This run uses the IHP SG13G2 PDK with a modified .lib file. The gates' delay, capacitance and power values were changed, so the results differ from those of the original IHP SG13G2. The other PDK files (.lef, .gds, wire RC) are unchanged.

<file path="config.mk">
export PLATFORM = ihp-sg13g2
export DESIGN_NAME = hazard_scoreboard_flat
export DESIGN_NICKNAME = d
export VERILOG_FILES = /design/src/rtl/hazard_scoreboard_pkg.sv /design/src/rtl/hazard_scoreboard_if.sv /design/src/rtl/hazard_scoreboard_md_busy_counter.sv /design/src/rtl/hazard_scoreboard.sv /design/src/flat_wrapper.sv
export SDC_FILE = /design/constraint.sdc
export NUM_CORES = 1
export LEC_CHECK = 0
export ABC_CLOCK_PERIOD_IN_PS = 2400
export BUFFER_PORTS_ARGS = -buffer_cell sg13g2_buf_2
export CORE_ASPECT_RATIO = 0.75
export CORE_MARGIN = 22
export CORE_UTILIZATION = 25
export DETAILED_ROUTE_END_ITERATION = 8
export LIB_FILES = /design/modified/sg13g2_stdcell_typ_1p20V_25C.lib
export SETUP_SLACK_MARGIN = 0.3
export SYNTH_ARGS = -nofsm -noshare
export SYNTH_HDL_FRONTEND = slang
export SYNTH_HIERARCHICAL = 1
export SYNTH_SLANG_ARGS = --single-unit
</file>
<file path="constraint.sdc">
create_clock -name clk -period 2.4 [get_ports clk]
set_input_delay 0.36 -clock clk [delete_from_list [all_inputs] [get_ports clk]]
set_output_delay 0.36 -clock clk [all_outputs]
set_load 0.005 [all_outputs]
</file>
<file path="src/rtl/hazard_scoreboard_pkg.sv">
// Shared stage codes, forwarding constants and MDU latency defaults for the
// decode-stage hazard unit.
package hazard_scoreboard_pkg;

  typedef enum logic [1:0] {
    STAGE_DECODE  = 2'd0,
    STAGE_EXECUTE = 2'd1,
    STAGE_MEM     = 2'd2,
    STAGE_MAX     = 2'd3
  } stage_e;

  localparam int HAZ_FWD_GRF = 0;
  localparam int MD_MULT_LAT = 5;
  localparam int MD_DIV_LAT  = 10;

  function automatic int maxInt(input int a, input int b);
    return (a > b) ? a : b;
  endfunction

endpackage

</file>
<file path="src/rtl/hazard_scoreboard_if.sv">
// Decode-side bundle: read/write codes and MDU controls in, interlock and
// forwarding selects out.
interface hazard_scoreboard_if #(
  parameter int STAGE_W     = 2,
  parameter int NUM_ENTRIES = 3
);
  localparam int FWD_W = $clog2(NUM_ENTRIES + 1);

  logic [4:0]         rs_addr;
  logic [4:0]         rt_addr;
  logic [STAGE_W-1:0] tuse0;
  logic [STAGE_W-1:0] tuse1;
  logic [4:0]         wr_addr;
  logic [STAGE_W-1:0] wr_stage;
  logic               is_md;
  logic               md_start;
  logic               md_div;
  logic               stall;
  logic [FWD_W-1:0]   fwd_sel0;
  logic [FWD_W-1:0]   fwd_sel1;
  logic               md_busy;

  modport master (
    output rs_addr, rt_addr, tuse0, tuse1, wr_addr, wr_stage,
           is_md, md_start, md_div,
    input  stall, fwd_sel0, fwd_sel1, md_busy
  );

  modport slave (
    input  rs_addr, rt_addr, tuse0, tuse1, wr_addr, wr_stage,
           is_md, md_start, md_div,
    output stall, fwd_sel0, fwd_sel1, md_busy
  );

endinterface

</file>
<file path="src/rtl/hazard_scoreboard_md_busy_counter.sv">
// Multiply/divide busy timer: loads the operation latency on issue and counts
// down to idle.
module md_busy_counter
  import hazard_scoreboard_pkg::*;
#(
  parameter int MULT_LAT = MD_MULT_LAT,
  parameter int DIV_LAT  = MD_DIV_LAT
) (
  input  logic clk,
  input  logic reset_n,
  input  logic i_load,
  input  logic i_div,
  output logic o_busy
);

  localparam int CNT_W = $clog2(maxInt(MULT_LAT, DIV_LAT) + 1);

  logic [CNT_W-1:0] r_count;

  // A new issue always wins over the running countdown.
  always_ff @(posedge clk) begin
    if (!reset_n) begin
      r_count <= '0;
    end else if (i_load) begin
      r_count <= i_div ? CNT_W'(DIV_LAT) : CNT_W'(MULT_LAT);
    end else if (r_count != '0) begin
      r_count <= r_count - CNT_W'(1);
    end
  end

  assign o_busy = (r_count != '0);

endmodule

</file>
<file path="src/rtl/hazard_scoreboard.sv">
// Decode-stage interlock: shift-register scoreboard of in-flight writes with
// cycles-until-ready, stall/forward generation and the MDU busy interlock.
module hazard_scoreboard
  import hazard_scoreboard_pkg::*;
#(
  parameter int NUM_ENTRIES = 3,
  parameter int STAGE_W     = 2,
  parameter int MULT_LAT    = MD_MULT_LAT,
  parameter int DIV_LAT     = MD_DIV_LAT
) (
  input  logic                clk,
  input  logic                reset_n,
  hazard_scoreboard_if.slave  bus
);

  localparam int                 FWD_W     = $clog2(NUM_ENTRIES + 1);
  localparam logic [STAGE_W-1:0] TUSE_NONE = '1;

  logic [NUM_ENTRIES-1:0] w_match0, w_match1;
  logic [NUM_ENTRIES-1:0] w_late0, w_late1;
  logic [NUM_ENTRIES-1:0] w_ready0, w_ready1;
  logic                   w_dataStall0, w_dataStall1, w_mdStall, w_stall;
  logic                   w_mdBusy;
  logic [FWD_W-1:0]       w_fwdSel0, w_fwdSel1;

  for (genvar gi = 0; gi < NUM_ENTRIES; gi++) begin : g_entry
    logic [4:0]         r_addr;
    logic [STAGE_W-1:0] r_tnew;

    if (gi == 0) begin : g_head
      // A stalled decode leaves a bubble in E instead of its write.
      always_ff @(posedge clk) begin
        if (!reset_n || w_stall) begin
          r_addr <= '0;
          r_tnew <= '0;
        end else begin
          r_addr <= bus.wr_addr;
          r_tnew <= bus.wr_stage;
        end
      end
    end else begin : g_shift
      always_ff @(posedge clk) begin
        if (!reset_n) begin
          r_addr <= '0;
          r_tnew <= '0;
        end else begin
          r_addr <= g_entry[gi-1].r_addr;
          r_tnew <= (g_entry[gi-1].r_tnew == '0) ? '0
                                                 : g_entry[gi-1].r_tnew - STAGE_W'(1);
        end
      end
    end

    assign w_match0[gi] = (r_addr != 5'd0) && (r_addr == bus.rs_addr);
    assign w_match1[gi] = (r_addr != 5'd0) && (r_addr == bus.rt_addr);
    assign w_late0[gi]  = w_match0[gi] && (r_tnew > bus.tuse0);
    assign w_late1[gi]  = w_match1[gi] && (r_tnew > bus.tuse1);
    assign w_ready0[gi] = w_match0[gi] && (r_tnew == '0);
    assign w_ready1[gi] = w_match1[gi] && (r_tnew == '0);
  end

  md_busy_counter #(
    .MULT_LAT (MULT_LAT),
    .DIV_LAT  (DIV_LAT)
  ) u_mdCounter (
    .clk     (clk),
    .reset_n (reset_n),
    .i_load  (bus.md_start && !w_stall),
    .i_div   (bus.md_div),
    .o_busy  (w_mdBusy)
  );

  assign w_dataStall0 = (bus.tuse0 != TUSE_NONE) && (|w_late0);
  assign w_dataStall1 = (bus.tuse1 != TUSE_NONE) && (|w_late1);
  assign w_mdStall    = bus.is_md && w_mdBusy;
  assign w_stall      = w_dataStall0 || w_dataStall1 || w_mdStall;

  // Youngest match decides: a not-yet-ready producer hides older copies.
  always_comb begin
    w_fwdSel0 = FWD_W'(HAZ_FWD_GRF);
    w_fwdSel1 = FWD_W'(HAZ_FWD_GRF);
    for (int i = NUM_ENTRIES - 1; i >= 0; i--) begin
      if (w_match0[i]) w_fwdSel0 = w_ready0[i] ? FWD_W'(i + 1) : FWD_W'(HAZ_FWD_GRF);
      if (w_match1[i]) w_fwdSel1 = w_ready1[i] ? FWD_W'(i + 1) : FWD_W'(HAZ_FWD_GRF);
    end
  end

  assign bus.stall    = w_stall;
  assign bus.fwd_sel0 = w_fwdSel0;
  assign bus.fwd_sel1 = w_fwdSel1;
  assign bus.md_busy  = w_mdBusy;

endmodule

</file>
<file path="src/flat_wrapper.sv">
// flat-port wrapper written by rule: the top's interface ports become plain ports
module hazard_scoreboard_flat import hazard_scoreboard_pkg::*;
#(
  parameter int NUM_ENTRIES = 3,
  parameter int STAGE_W     = 2,
  parameter int MULT_LAT    = MD_MULT_LAT,
  parameter int DIV_LAT     = MD_DIV_LAT
)
  (clk, reset_n, bus_rs_addr, bus_rt_addr, bus_tuse0, bus_tuse1, bus_wr_addr, bus_wr_stage, bus_is_md, bus_md_start, bus_md_div, bus_stall, bus_fwd_sel0, bus_fwd_sel1, bus_md_busy);
  hazard_scoreboard_if #(.STAGE_W(STAGE_W), .NUM_ENTRIES(NUM_ENTRIES)) bus_i ();
  input  logic clk;
  input  logic reset_n;
  input wire logic [$bits(bus_i.rs_addr)-1:0] bus_rs_addr;
  input wire logic [$bits(bus_i.rt_addr)-1:0] bus_rt_addr;
  input wire logic [$bits(bus_i.tuse0)-1:0] bus_tuse0;
  input wire logic [$bits(bus_i.tuse1)-1:0] bus_tuse1;
  input wire logic [$bits(bus_i.wr_addr)-1:0] bus_wr_addr;
  input wire logic [$bits(bus_i.wr_stage)-1:0] bus_wr_stage;
  input wire logic [$bits(bus_i.is_md)-1:0] bus_is_md;
  input wire logic [$bits(bus_i.md_start)-1:0] bus_md_start;
  input wire logic [$bits(bus_i.md_div)-1:0] bus_md_div;
  output wire logic [$bits(bus_i.stall)-1:0] bus_stall;
  output wire logic [$bits(bus_i.fwd_sel0)-1:0] bus_fwd_sel0;
  output wire logic [$bits(bus_i.fwd_sel1)-1:0] bus_fwd_sel1;
  output wire logic [$bits(bus_i.md_busy)-1:0] bus_md_busy;
  assign bus_i.rs_addr = bus_rs_addr;
  assign bus_i.rt_addr = bus_rt_addr;
  assign bus_i.tuse0 = bus_tuse0;
  assign bus_i.tuse1 = bus_tuse1;
  assign bus_i.wr_addr = bus_wr_addr;
  assign bus_i.wr_stage = bus_wr_stage;
  assign bus_i.is_md = bus_is_md;
  assign bus_i.md_start = bus_md_start;
  assign bus_i.md_div = bus_md_div;
  assign bus_stall = bus_i.stall;
  assign bus_fwd_sel0 = bus_i.fwd_sel0;
  assign bus_fwd_sel1 = bus_i.fwd_sel1;
  assign bus_md_busy = bus_i.md_busy;
  hazard_scoreboard #(.NUM_ENTRIES(NUM_ENTRIES), .STAGE_W(STAGE_W), .MULT_LAT(MULT_LAT), .DIV_LAT(DIV_LAT)) u_core (.clk(clk), .reset_n(reset_n), .bus(bus_i));
endmodule
</file>
<file path="ihp-sg13g2_excerpts/config.mk">
# Some lines of ihp-sg13g2/config.mk
# A value set with ?= is a default, which the design's own settings replace.
export DONT_USE_CELLS += \
sg13g2_lgcp_1 \
sg13g2_sighold \
sg13g2_slgcp_1 \
sg13g2_dfrbp_2
export CORE_MARGIN ?= 17.5
export PLACE_DENSITY ?= 0.65
export MIN_ROUTING_LAYER    ?= Metal2
export MAX_ROUTING_LAYER    ?= Metal5
</file>
<file path="ihp-sg13g2_excerpts/tech.lef">
# Some lines of ihp-sg13g2/lef/sg13g2_tech.lef
LAYER Metal1
  TYPE ROUTING ;
  DIRECTION HORIZONTAL ;
  PITCH 0.42 ;
  WIDTH 0.16 ;
END Metal1
LAYER Metal2
  TYPE ROUTING ;
  DIRECTION VERTICAL ;
  PITCH 0.48 ;
  WIDTH 0.20 ;
END Metal2
LAYER Metal3
  TYPE ROUTING ;
  DIRECTION HORIZONTAL ;
  PITCH 0.42 ;
  WIDTH 0.20 ;
END Metal3
LAYER Metal4
  TYPE ROUTING ;
  DIRECTION VERTICAL ;
  PITCH 0.48 ;
  WIDTH 0.20 ;
END Metal4
LAYER Metal5
  TYPE ROUTING ;
  DIRECTION HORIZONTAL ;
  PITCH 0.42 ;
  WIDTH 0.20 ;
END Metal5
# Some lines of ihp-sg13g2/lef/sg13g2_stdcell.lef
SITE CoreSite
  CLASS CORE ;
  SIZE 0.48 BY 3.78 ;
END CoreSite
</file>
<file path="ihp-sg13g2_excerpts/setRC.tcl">
# Some lines of ihp-sg13g2/setRC.tcl
# kohm/um and pF/um, for estimates until the routed wires are extracted.
set_layer_rc -layer Metal2 -resistance 2.53519E-03 -capacitance 1.69121E-04
set_layer_rc -layer Metal3 -resistance 1.54329E-03 -capacitance 1.82832E-04
set_layer_rc -layer Metal4 -resistance 6.31424E-04 -capacitance 1.66454E-04
set_layer_rc -layer Metal5 -resistance 6.84051E-04 -capacitance 8.57431E-05
set_wire_rc -signal -resistance 2.07259E-03 -capacitance 1.73072E-04
set_wire_rc -clock -resistance 2.48603E-03 -capacitance 1.44812E-04
</file>
<file path="ihp-sg13g2_excerpts/modified/cells.lib">
/* Modified .lib (not the original IHP SG13G2 values) */
/* An excerpt, not the whole library; the values are the modified ones that the flow read. It holds,
   for a selection of cell families, the type with the most instances after synthesis. Some cells of
   the worst setup path after layout are included. Some of that path's arcs have their delay table,
   with only the index points near the path's slews and loads. Where several tables fit an arc's
   edges, the slowest sets its delay; tables that set no delay on this path are left out. Further
   tables are examples, with their first few index points only. Other cells, attributes and tables
   are omitted. */
/* /design/modified/sg13g2_stdcell_typ_1p20V_25C.lib (modified) */
library (sg13g2_stdcell_typ_1p20V_25C) {
  delay_model : table_lookup;
  capacitive_load_unit (1,pf);
  leakage_power_unit : "1pW";
  time_unit : "1ns";
  voltage_unit : "1V";
  input_threshold_pct_fall : 50;
  input_threshold_pct_rise : 50;
  nom_voltage : 1.2;
  output_threshold_pct_fall : 50;
  output_threshold_pct_rise : 50;
  slew_lower_threshold_pct_fall : 20;
  slew_lower_threshold_pct_rise : 20;
  slew_upper_threshold_pct_fall : 80;
  slew_upper_threshold_pct_rise : 80;
  power_lut_template (POWER_7x7ds1) {
    variable_1 : input_transition_time;
    variable_2 : total_output_net_capacitance;
  }
  lu_table_template (TIMING_DELAY_7x7ds1) {
    variable_1 : input_net_transition;
    variable_2 : total_output_net_capacitance;
  }
  power_lut_template (passive_POWER_7x1ds1) {
    variable_1 : input_transition_time;
  }
  cell (sg13g2_a21oi_1) {
    area : 9.072;
    cell_leakage_power : 125.925;
    pin (Y) {
      direction : "output";
      function : "!((A1*A2)+B1)";
    }
    pin (A1) {
      direction : "input";
      capacitance : 0.00304406;
      rise_capacitance : 0.00301578;
      fall_capacitance : 0.00307234;
    }
    pin (A2) {
      direction : "input";
      capacitance : 0.00307998;
      rise_capacitance : 0.00312678;
      fall_capacitance : 0.00303319;
    }
    pin (B1) {
      direction : "input";
      capacitance : 0.00290707;
      rise_capacitance : 0.00297829;
      fall_capacitance : 0.00283587;
    }
  }
  cell (sg13g2_a221oi_1) {
    area : 14.5152;
    pin (Y) {
      direction : "output";
      function : "!((A1*A2)+(B1*B2)+C1)";
      timing () {
        related_pin : "A2";
        timing_sense : negative_unate;
        timing_type : combinational;
        when : "(A1 * !B1 * !B2 * !C1)";
        cell_fall (TIMING_DELAY_7x7ds1) {
          index_1 ("0.174, 0.3294, 0.6408");
          index_2 ("0.001, 0.0234, 0.039");
          values ( \
            "0.131127, 0.264508, 0.343725", \
            "0.172875, 0.330225, 0.417408", \
            "0.232522, 0.435075, 0.539166" \
          );
        }
      }
    }
    pin (A1) {
      direction : "input";
      capacitance : 0.00299622;
      rise_capacitance : 0.00297066;
      fall_capacitance : 0.00302177;
    }
    pin (A2) {
      direction : "input";
      capacitance : 0.00303249;
      rise_capacitance : 0.00308127;
      fall_capacitance : 0.00298373;
    }
    pin (B1) {
      direction : "input";
      capacitance : 0.00295378;
      rise_capacitance : 0.00294537;
      fall_capacitance : 0.00296218;
    }
    pin (B2) {
      direction : "input";
      capacitance : 0.0030508;
      rise_capacitance : 0.0031161;
      fall_capacitance : 0.0029855;
    }
    pin (C1) {
      direction : "input";
      capacitance : 0.00288446;
      rise_capacitance : 0.0029627;
      fall_capacitance : 0.00280621;
    }
  }
  cell (sg13g2_and2_1) {
    area : 9.072;
    cell_leakage_power : 97.7031;
    pin (X) {
      direction : "output";
      function : "(A*B)";
      timing () {
        related_pin : "A";
        timing_sense : positive_unate;
        timing_type : combinational;
        cell_fall (TIMING_DELAY_7x7ds1) {
          index_1 ("0.0966, 0.174, 0.3294");
          index_2 ("0.001, 0.0234");
          values ( \
            "0.0917363, 0.150194", \
            "0.11307, 0.173162", \
            "0.142968, 0.206793" \
          );
        }
      }
      internal_power () {
        related_pin : "B";
        rise_power (POWER_7x7ds1) {
          index_1 ("0.0186, 0.0966");
          index_2 ("0.001, 0.0234");
          values ( \
            "0.00572132, 0.006016", \
            "0.00554082, 0.0058046" \
          );
        }
      }
    }
    pin (A) {
      direction : "input";
      capacitance : 0.0020849;
      rise_capacitance : 0.00208638;
      fall_capacitance : 0.00208341;
    }
    pin (B) {
      direction : "input";
      capacitance : 0.00207962;
      rise_capacitance : 0.00212339;
      fall_capacitance : 0.00203585;
    }
  }
  cell (sg13g2_buf_2) {
    area : 9.072;
    cell_leakage_power : 165.206;
    pin (X) {
      direction : "output";
      function : "A";
      timing () {
        related_pin : "A";
        timing_sense : positive_unate;
        timing_type : combinational;
        cell_rise (TIMING_DELAY_7x7ds1) {
          index_1 ("0.0186, 0.0966");
          index_2 ("0.001, 0.0468");
          values ( \
            "0.09027, 0.203185", \
            "0.150549, 0.265204" \
          );
        }
      }
    }
    pin (A) {
      direction : "input";
      capacitance : 0.00295976;
      rise_capacitance : 0.00300919;
      fall_capacitance : 0.00291034;
    }
  }
  cell (sg13g2_dfrbpq_1) {
    area : 48.9888;
    cell_leakage_power : 454.359;
    pin (Q) {
      direction : "output";
      function : "IQ";
    }
    pin (CLK) {
      direction : "input";
      capacitance : 0.00268659;
      rise_capacitance : 0.00288027;
      fall_capacitance : 0.00246063;
      internal_power () {
        rise_power (passive_POWER_7x1ds1) {
          index_1 ("0.0186, 0.0966");
          values ( \
            "0.00916884, 0.00884821" \
          );
        }
      }
    }
    pin (D) {
      direction : "input";
      capacitance : 0.00137703;
      rise_capacitance : 0.00136724;
      fall_capacitance : 0.00138683;
    }
    pin (RESET_B) {
      direction : "input";
      capacitance : 0.00493406;
      rise_capacitance : 0.00494369;
      fall_capacitance : 0.00492603;
    }
    ff (IQ,IQN) {
      clear : "RESET_B'";
      clocked_on : "CLK";
      next_state : "D";
    }
  }
  cell (sg13g2_dfrbpq_2) {
    area : 50.8032;
    pin (Q) {
      direction : "output";
      function : "IQ";
      timing () {
        related_pin : "CLK";
        timing_sense : non_unate;
        timing_type : rising_edge;
        cell_fall (TIMING_DELAY_7x7ds1) {
          index_1 ("0.0186, 0.0966");
          index_2 ("0.001, 0.0468");
          values ( \
            "0.183476, 0.252086", \
            "0.22481, 0.293341" \
          );
        }
      }
    }
    pin (CLK) {
      direction : "input";
      capacitance : 0.00269569;
      rise_capacitance : 0.0028897;
      fall_capacitance : 0.00246934;
    }
    pin (D) {
      direction : "input";
      capacitance : 0.00138058;
      rise_capacitance : 0.00137093;
      fall_capacitance : 0.00139024;
    }
    pin (RESET_B) {
      direction : "input";
      capacitance : 0.0049768;
      rise_capacitance : 0.00498685;
      fall_capacitance : 0.00496843;
    }
    ff (IQ,IQN) {
      clear : "RESET_B'";
      clocked_on : "CLK";
      next_state : "D";
    }
  }
  cell (sg13g2_inv_1) {
    area : 5.4432;
    cell_leakage_power : 78.754;
    pin (Y) {
      direction : "output";
      function : "!(A)";
      timing () {
        related_pin : "A";
        timing_sense : negative_unate;
        timing_type : combinational;
        cell_rise (TIMING_DELAY_7x7ds1) {
          index_1 ("0.0186, 0.0966");
          index_2 ("0.001, 0.0234, 0.039");
          values ( \
            "0.0191252, 0.0789541, 0.119167", \
            "0.0370451, 0.118462, 0.160278" \
          );
        }
      }
    }
    pin (A) {
      direction : "input";
      capacitance : 0.00232263;
      rise_capacitance : 0.00236455;
      fall_capacitance : 0.00228073;
    }
  }
  cell (sg13g2_nand3_1) {
    area : 9.072;
    cell_leakage_power : 103.75;
    pin (Y) {
      direction : "output";
      function : "!(A*B*C)";
      timing () {
        related_pin : "A";
        timing_sense : negative_unate;
        timing_type : combinational;
        cell_rise (TIMING_DELAY_7x7ds1) {
          index_1 ("0.0186, 0.0966, 0.174");
          index_2 ("0.001, 0.0234, 0.039");
          values ( \
            "0.0309985, 0.108159, 0.160477", \
            "0.059646, 0.160165, 0.214166", \
            "0.0738614, 0.201493, 0.261717" \
          );
        }
      }
    }
    pin (A) {
      direction : "input";
      capacitance : 0.00279338;
      rise_capacitance : 0.00282827;
      fall_capacitance : 0.00275849;
    }
    pin (B) {
      direction : "input";
      capacitance : 0.00291921;
      rise_capacitance : 0.00302146;
      fall_capacitance : 0.00281695;
    }
    pin (C) {
      direction : "input";
      capacitance : 0.00288979;
      rise_capacitance : 0.00300724;
      fall_capacitance : 0.00277235;
    }
  }
  cell (sg13g2_nor4_1) {
    area : 10.8864;
    cell_leakage_power : 89.7856;
    pin (Y) {
      direction : "output";
      function : "!(A+B+C+D)";
    }
    pin (A) {
      direction : "input";
      capacitance : 0.0034945;
      rise_capacitance : 0.00345431;
      fall_capacitance : 0.00353468;
    }
    pin (B) {
      direction : "input";
      capacitance : 0.00351351;
      rise_capacitance : 0.00350283;
      fall_capacitance : 0.00352418;
    }
    pin (C) {
      direction : "input";
      capacitance : 0.00347763;
      rise_capacitance : 0.00349382;
      fall_capacitance : 0.00346142;
    }
    pin (D) {
      direction : "input";
      capacitance : 0.00331413;
      rise_capacitance : 0.00342162;
      fall_capacitance : 0.00320665;
    }
  }
  cell (sg13g2_nor4_2) {
    area : 21.7728;
    pin (Y) {
      direction : "output";
      function : "!(A+B+C+D)";
      timing () {
        related_pin : "A";
        timing_sense : negative_unate;
        timing_type : combinational;
        cell_rise (TIMING_DELAY_7x7ds1) {
          index_1 ("0.0186, 0.0966");
          index_2 ("0.001, 0.0468");
          values ( \
            "0.145677, 0.505809", \
            "0.179025, 0.539877" \
          );
        }
      }
    }
    pin (A) {
      direction : "input";
      capacitance : 0.00673789;
      rise_capacitance : 0.00666005;
      fall_capacitance : 0.00681572;
    }
    pin (B) {
      direction : "input";
      capacitance : 0.00668908;
      rise_capacitance : 0.00666878;
      fall_capacitance : 0.00670936;
    }
    pin (C) {
      direction : "input";
      capacitance : 0.00663631;
      rise_capacitance : 0.00666918;
      fall_capacitance : 0.00660344;
    }
    pin (D) {
      direction : "input";
      capacitance : 0.00647474;
      rise_capacitance : 0.00669086;
      fall_capacitance : 0.00625863;
    }
  }
  cell (sg13g2_o21ai_1) {
    area : 9.072;
    cell_leakage_power : 130.439;
    pin (Y) {
      direction : "output";
      function : "!((A1+A2)*B1)";
      timing () {
        related_pin : "A1";
        timing_sense : negative_unate;
        timing_type : combinational;
        cell_rise (TIMING_DELAY_7x7ds1) {
          index_1 ("0.0186, 0.0966");
          index_2 ("0.001, 0.0234, 0.039");
          values ( \
            "0.0634994, 0.212446, 0.314435", \
            "0.0905809, 0.24323, 0.345488" \
          );
        }
      }
    }
    pin (A1) {
      direction : "input";
      capacitance : 0.00343898;
      rise_capacitance : 0.00353346;
      fall_capacitance : 0.0033445;
    }
    pin (A2) {
      direction : "input";
      capacitance : 0.00340741;
      rise_capacitance : 0.00359809;
      fall_capacitance : 0.00321673;
    }
    pin (B1) {
      direction : "input";
      capacitance : 0.00327382;
      rise_capacitance : 0.00336561;
      fall_capacitance : 0.00318203;
    }
  }
  cell (sg13g2_or2_1) {
    area : 9.072;
    cell_leakage_power : 85.0223;
    pin (X) {
      direction : "output";
      function : "(A+B)";
    }
    pin (A) {
      direction : "input";
      capacitance : 0.00266625;
      rise_capacitance : 0.00265604;
      fall_capacitance : 0.00267645;
    }
    pin (B) {
      direction : "input";
      capacitance : 0.00248089;
      rise_capacitance : 0.00253688;
      fall_capacitance : 0.00242489;
    }
  }
  cell (sg13g2_or4_1) {
    area : 14.5152;
    pin (X) {
      direction : "output";
      function : "(A+B+C+D)";
      timing () {
        related_pin : "A";
        timing_sense : positive_unate;
        timing_type : combinational;
        cell_fall (TIMING_DELAY_7x7ds1) {
          index_1 ("0.0186, 0.0966");
          index_2 ("0.001, 0.0234");
          values ( \
            "0.277624, 0.407205", \
            "0.31664, 0.446189" \
          );
        }
      }
    }
    pin (A) {
      direction : "input";
      capacitance : 0.00279488;
      rise_capacitance : 0.0028091;
      fall_capacitance : 0.00278065;
    }
    pin (B) {
      direction : "input";
      capacitance : 0.00269692;
      rise_capacitance : 0.00273483;
      fall_capacitance : 0.00265902;
    }
    pin (C) {
      direction : "input";
      capacitance : 0.00266154;
      rise_capacitance : 0.0027166;
      fall_capacitance : 0.00260649;
    }
    pin (D) {
      direction : "input";
      capacitance : 0.00257287;
      rise_capacitance : 0.0026855;
      fall_capacitance : 0.00246025;
    }
  }
  cell (sg13g2_tiehi) {
    area : 7.2576;
    cell_leakage_power : 52.8402;
    pin (L_HI) {
      direction : "output";
      function : "1";
    }
  }
  cell (sg13g2_xor2_1) {
    area : 14.5152;
    cell_leakage_power : 110.89;
    pin (X) {
      direction : "output";
      function : "(A^B)";
      timing () {
        related_pin : "A";
        timing_sense : non_unate;
        timing_type : combinational;
        cell_rise (TIMING_DELAY_7x7ds1) {
          index_1 ("0.0186, 0.0966");
          index_2 ("0.001, 0.0234");
          values ( \
            "0.062837, 0.204014", \
            "0.0934534, 0.239431" \
          );
        }
      }
      internal_power () {
        related_pin : "B";
        rise_power (POWER_7x7ds1) {
          index_1 ("0.0186, 0.0966");
          index_2 ("0.001, 0.0234");
          values ( \
            "0.00615989, 0.00579693", \
            "0.0055558, 0.00550767" \
          );
        }
      }
    }
    pin (A) {
      direction : "input";
      capacitance : 0.00551546;
      rise_capacitance : 0.0055811;
      fall_capacitance : 0.0054498;
    }
    pin (B) {
      direction : "input";
      capacitance : 0.00493019;
      rise_capacitance : 0.0050081;
      fall_capacitance : 0.00485227;
    }
  }
}
</file>
# results with the modified .lib
Word-level counts from Yosys, hierarchy flattened. Index checks and enable logic that the tools add are counted.

Bits in registers: 25. Bits of input ports: 26. Output and inout port bits: 6.

Add/sub/neg operators: 3. Order comparisons: 6. Equal/unequal tests: 8. Multiplexer cells: 15. Bitwise logic cells: 1. Reductions and logical operators: 39.

Operator list (count): $eq A5 B5 Y1 (6); $logic_and A1 B1 Y1 (22); $mux W2 (10); $reduce_bool A5 Y1 (3); $gt A2 B2 Y1 (6); $mux W4 (3); $logic_not A2 Y1 (3); $reduce_or A3 Y1 (2); $ne A2 B2 Y1 const B (2); $reduce_bool A4 Y1 (1); $reduce_or A2 Y1 (2); $sub A2 B1 Y2 const B (2); $sub A4 B1 Y4 const B (1); $logic_or A1 B1 Y1 (3); $logic_not A1 Y1 (2); $mux W1 (2); $reduce_bool A2 Y1 (1); $not A1 Y1 (1).

Longest topological paths before layout.
Depth in word-level cells: 10. Depth in mapped cells: 9.

Cells and area by module. The synthesis kept the hierarchy.

By module, submodules not included: hazard_scoreboard (instances 1, cells each 166, area each 2585.5 µm², sequential area each 1028.8 µm²); md_busy_counter (instances 1, cells each 21, area each 362.9 µm², sequential area each 196.0 µm²).

Worst setup path after synthesis. No wires, ideal clock.

Kind: input-to-reg. From: in bus_rs_addr[2]. To: reg u_core.u_mdCounter.r_count[1]. Data arrival time: 1562 ps. Required time: 2259 ps. Setup slack: 697 ps. Stages: 9. Buffers on the path: 1. Cells stage by stage: xnor2_1 -> nand3_1 -> nor4_2 -> a221oi_1 -> buf_2 -> and4_1 -> and2_1 -> a21oi_1 -> nor2_1.

Longest elaborated chain between the ends: 10. Elaborated cells on any way between the ends: 17. Classes of those cells: eq/ne (3); mux (1); reduce/logical (13).

Ends and longest elaborated chain: from (decl) (line flat_wrapper.sv:13) `input wire logic [$bits(bus_i.rs_addr)-1:0] bus_rs_addr;`; $eq A5 B5 Y1 (line hazard_scoreboard.sv:54) `assign w_match0[gi] = (r_addr != 5'd0) && (r_addr == bus.rs_addr);`; $logic_and A1 B1 Y1 (line hazard_scoreboard.sv:54); $logic_and A1 B1 Y1 (line hazard_scoreboard.sv:56) `assign w_late0[gi] = w_match0[gi] && (r_tnew > bus.tuse0);`; $reduce_or A3 Y1 (*) (line hazard_scoreboard.sv:73) `assign w_dataStall0 = (bus.tuse0 != TUSE_NONE) && (|w_late0);`; $logic_and A1 B1 Y1 (*) (line hazard_scoreboard.sv:73); $logic_or A1 B1 Y1 (*) (2 in series) (line hazard_scoreboard.sv:76) `assign w_stall = w_dataStall0 || w_dataStall1 || w_mdStall;`; $logic_not A1 Y1 (*) (line hazard_scoreboard.sv:68) `.i_load (bus.md_start && !w_stall),`; $logic_and A1 B1 Y1 (*) (line hazard_scoreboard.sv:68); $mux W4 or $reduce_bool A2 Y1 (tied branches); to (signal assigned) (line hazard_scoreboard_md_busy_counter.sv:25) `r_count <= i_div ? CNT_W'(DIV_LAT) : CNT_W'(MULT_LAT);`; to (signal assigned) (line hazard_scoreboard_md_busy_counter.sv:27) `r_count <= r_count - CNT_W'(1);`; to (decl) (line hazard_scoreboard_md_busy_counter.sv:18) `logic [CNT_W-1:0] r_count;`.

Every way passes the cells marked *; elsewhere a longest branch is shown, timed or not. A chain may end at the register's enable or synchronous reset.

Final worst setup path.
From: reg u_core.g_entry[1].r_addr[2]. To: out bus_fwd_sel0[1].

Longest elaborated chain between the ends: 6. Elaborated cells on any way between the ends: 7. Classes of those cells: eq/ne (1); mux (3); reduce/logical (3).

Ends and longest elaborated chain: from (decl) (line hazard_scoreboard.sv:27) `logic [4:0] r_addr;`; from (signal assigned) (line hazard_scoreboard.sv:47) `r_addr <= g_entry[gi-1].r_addr;`; $eq A5 B5 Y1 or $reduce_bool A5 Y1 (tied branches) (line hazard_scoreboard.sv:54); $logic_and A1 B1 Y1 (*) (line hazard_scoreboard.sv:54); $logic_and A1 B1 Y1 (line hazard_scoreboard.sv:58) `assign w_ready0[gi] = w_match0[gi] && (r_tnew == '0);`; $mux W2 (line hazard_scoreboard.sv:83) `if (w_match0[i]) w_fwdSel0 = w_ready0[i] ? FWD_W'(i + 1) : FWD_W'(HAZ_FWD_GRF);`; $mux W2 (*) (2 in series) (line hazard_scoreboard.sv:83); to (decl) (line flat_wrapper.sv:23) `output wire logic [$bits(bus_i.fwd_sel0)-1:0] bus_fwd_sel0;`.

Marks and branches as above.

Use of the excerpt's cells after synthesis.
Instances and area: dfrbpq_1 (count 25, total area 1224.7 µm²); and2_1 (count 21, total area 190.5 µm²); xor2_1 (count 16, total area 232.2 µm²); nand3_1 (count 12, total area 108.9 µm²); inv_1 (count 8, total area 43.5 µm²); nor4_1 (count 7, total area 76.2 µm²); a21oi_1 (count 7, total area 63.5 µm²); o21ai_1 (count 7, total area 63.5 µm²); nor4_2 (count 5, total area 108.9 µm²); a221oi_1 (count 4, total area 58.1 µm²); or2_1 (count 3, total area 27.2 µm²); or4_1 (count 2, total area 29.0 µm²); buf_2 (count 2, total area 18.1 µm²); tiehi (count 2, total area 14.5 µm²); other types (16) (count 66, total area 689.4 µm²); total (count 187, total area 2948.4 µm²).

Worst setup path after layout, arc by arc. Loads are pin plus wire capacitance. Wire resistance can move a delay away from a plain table lookup.

Kind: reg-to-output. Launch clock arrival: 0.3278 ns.

Arcs: dfrbpq_2 (arc CLK -> Q, edge in and out rise -> fall, wire delay to the input 0.0000 ns, input slew 0.0711 ns, fanout 4, load capacitance 0.0241 pF, arc delay 0.2456 ns); nor4_2 (arc A -> Y, edge in and out fall -> rise, wire delay to the input 0.0005 ns, input slew 0.0544 ns, fanout 2, load capacitance 0.0143 pF, arc delay 0.2653 ns); a221oi_1 (arc A2 -> Y, edge in and out rise -> fall, wire delay to the input 0.0002 ns, input slew 0.2308 ns, fanout 2, load capacitance 0.0101 pF, arc delay 0.2040 ns); and2_1 (arc A -> X, edge in and out fall -> fall, wire delay to the input 0.0002 ns, input slew 0.1455 ns, fanout 2, load capacitance 0.0073 pF, arc delay 0.1220 ns); or4_1 (arc A -> X, edge in and out fall -> fall, wire delay to the input 0.0001 ns, input slew 0.0364 ns, fanout 2, load capacitance 0.0089 pF, arc delay 0.3322 ns); a21oi_1 (arc A1 -> Y, edge in and out fall -> rise, wire delay to the input 0.0001 ns, input slew 0.0913 ns, fanout 1, load capacitance 0.0045 pF, arc delay 0.1085 ns); buf_2 (arc A -> X, edge in and out rise -> rise, wire delay to the input 0.0000 ns, input slew 0.0832 ns, fanout 1, load capacitance 0.0120 pF, arc delay 0.1675 ns).

Data arrival time: 1.7741 ns. Required time: 2.0400 ns. Setup slack: 0.2659 ns.

# results with the modified .lib
==> impl_metrics.toml <==
[floorplanning]
initial_utilization = 0.2594
die_x_um = 169.4
die-area_um2 = 23390
rows = 24
ioPinCount = 32
core_area_um2 = 11370
die_h_um = 138.1
tapCellCount = 0

[routing]
wire_per_inst_um = 23.57
detail_route.first_pass.iterations = 4
metal3_length_um = 3315
via_per_inst = 5.646
drcViolationCount = 0
ant_nets = 0
routed_wl_um = 6128
drt_iter0_drc = 48
wl_metal4_um = 99
wl_metal2_um = 2713
num_vias = 1468

[critical_path]
cp.arrival_ns = 1.77
crit_fanout = 4
critical_path.startpoint_type = "register"
worstSetupEndpointType = "output port"
critPathRequiredTime_ns = 2.04
path_class = "reg -> out"

[clock_network]
clk_pin_slew_ns = 0.07
htree_num_levels = 2
holdBufCountCts = 0
numCtsBuffers = 5
cts_tree = "done"
cts_root_buf = "buf_4"
clk_path_buf_depth = 2
clkSinkCount = 25
clock_latency_ns = 0.33

[grt]
antenna_found_initial = 0
grt_pass1_vias = 1573
use_metal4 = 0
gr-usage-all-layers = 0.03539
grt_busiest_layer = "Metal2"
grt_max_degree = 9
grtUsagemetal2 = 0.07137
grt.overflow.total = 0
use_metal3 = 0.06992
grt_pass1_wl_um = 9316

[sta]
drv_slew = 0
layout_worst_path_cycle_share = 0.8892
setup_tns_ns = 0
fin_ws_ns = 0.2659
hold_violations = 0
clock_skew_ns = 0.005593
clock.fmax_mhz = 468.6
slew_headroom = 0.8863
holdWs_ns = 0.3290
setup_viol = 0
drv_fanout = 0
layout_min_cycle_time_ns = 2.134
tightest_slew_ns = 0.2851
rsz0062_at_grt = "yes"

[cells_and_area]
nets = 285
final_cells = 260
drive_gt1_frac = 0.2654
area_growth_pct = 23.02
antenna_cells = 0

[logic_synthesis]
ys_warn_count = 5
ys_seq_elements = 25
synth_ff_type = "dfrbpq_1"
synth.most_common_cell = "dfrbpq_1"
syn_area_um2 = 2948
yosysTopAreaCell = "dfrbpq_1"
ys_seq_area_frac = 0.4154
syn_inst = 187
synth_top_area_frac = 0.4154
synth_cell_type_count = 30
yosys-top-cells-area = "dfrbpq_1, xor2_1, and2_1, xnor2_1, nor4_2"
syn_area_per_cell_um2 = 15.77
synthTopCellsByCount = "dfrbpq_1, and2_1, xor2_1"

[power_and_ir_drop]
powerDensity_nw_per_um2 = 248.6
switching_power_mw = 0.2156
power_frac_seq = 0.595
leakagePower_nw = 449.0
clockPowerShare = 0.204
swShare = 0.2392
comb_power_share = 0.201
max-vdd-ir-drop_mv = 3.120
power.total_mw = 0.9015
p_int_mw = 0.6854

[placement]
gp_congestion = 0.5373
post-dp-hpwl_um = 4944
numPortBuffers = 31
dpl.cell_count = 241
dpl_worst_slack_ns = 0.4056

[flow_run]
max-cap-violations = 0

[run_status]
outcome = "finished clean"

[min_path]
worstHoldPathType = "in -> reg"
-- state kept, by name, summed over array words and instances (netlist names) --
signal and count:
u_core/u_mdCounter/r_count 4, u_core/g_entry.r_tnew 6, u_core/g_entry.r_addr 15
-- critical path, cell delays in order (launching register included) --
cell	delay, ns
dfrbpq_2	0.25
nor4_2	0.27
a221oi_1	0.20
and2_1	0.12
or4_1	0.33
a21oi_1	0.11
buf_2	0.17
-- repair_timing --
| item | 4_1_cts | 5_1_grt |
|---|---|---|
| pin swaps | 8 | 12 |
| setup endpoints to repair | 3 | 9 |
| resized for setup | 10 | 9 |
| cloned | 0 | 0 |
| setup buffers | 10 | 1 |
-- cell families after synthesis --
kind of cell    after synthesis  share of synthesized area
compound gates               21                    0.07568
xor+xnor                     28                     0.1378
buf+inv                      13                    0.03077
flops                        25                     0.4154
other cells                   2                   0.004923
simple gates                 98                     0.3354
-- worst paths after layout --
check / start / to / slack [ns] / cells past startpoint
setup / recovery: u_core/g_entry[1].r_addr[2] / bus_fwd_sel0[1] / 0.27 / 6
hold / removal: bus_wr_addr[1] / u_core/g_entry[0].r_addr[1] / 0.33 / 4
setup reg to reg: u_core/g_entry[1].r_addr[2] / u_core/u_mdCounter/r_count[0] / 0.36 / 9
hold reg to reg: u_core/g_entry[0].r_addr[3] / u_core/g_entry[1].r_addr[3] / 0.33 / 1
-- layout make-up --
class	instances	area, µm²
Sequential cell	25	1243
Inverter	8	43.55
Clock buffer	8	99.79
Multi-Input combinational cell	147	1657
Fill cell	776	7738
Timing Repair Buffer	47	402.8
Tie cell	25	181.4
-- metrics by stage --
step	cell area [µm²]	utilization
after floorplan	3115	-
after global placement	3386	0.2979
after detailed placement	3386	0.2979
after CTS	3580	0.3150
after global routing	3627	0.3191
final	3627	0.3191
-- cells in the final DEF (no fill, tap or decap), types with 3 or more instances in the layout --
cell,netlist,layout
a21oi_1,7,5
a21oi_2,1,3
a221oi_1,4,4
and2_1,21,20
buf_1,2,13
buf_2,2,37
buf_4,1,5
dfrbpq_1,25,15
dfrbpq_2,0,10
inv_1,8,8
nand2_1,12,12
nand2b_1,6,6
nand3_1,12,12
nor2_1,7,7
nor2b_1,7,7
nor3_1,6,3
nor3_2,0,3
nor4_1,7,7
nor4_2,5,5
o21ai_1,7,7
or2_1,3,3
tiehi,2,25
xnor2_1,12,12
xor2_1,16,16
-- power groups by stage --
stage / Combinational, mW / Sequential (mW) / Clock [mW]
floorplan: 0.112 / 0.534 / 0
global placement: 0.161 / 0.543 / 0
detailed placement: 0.163 / 0.545 / 0
CTS: 0.168 / 0.535 / 0.193
global route: 0.199 / 0.539 / 0.205
finish: 0.181 / 0.536 / 0.184
-- metal layers --
metal	vias to the layer above	share of wire
Metal5	-	0
Metal4	0	0.016
Metal3	27	0.54
Metal2	659	0.44
Metal1	782	-
Note: power is estimated with default switching activity, not from simulation.
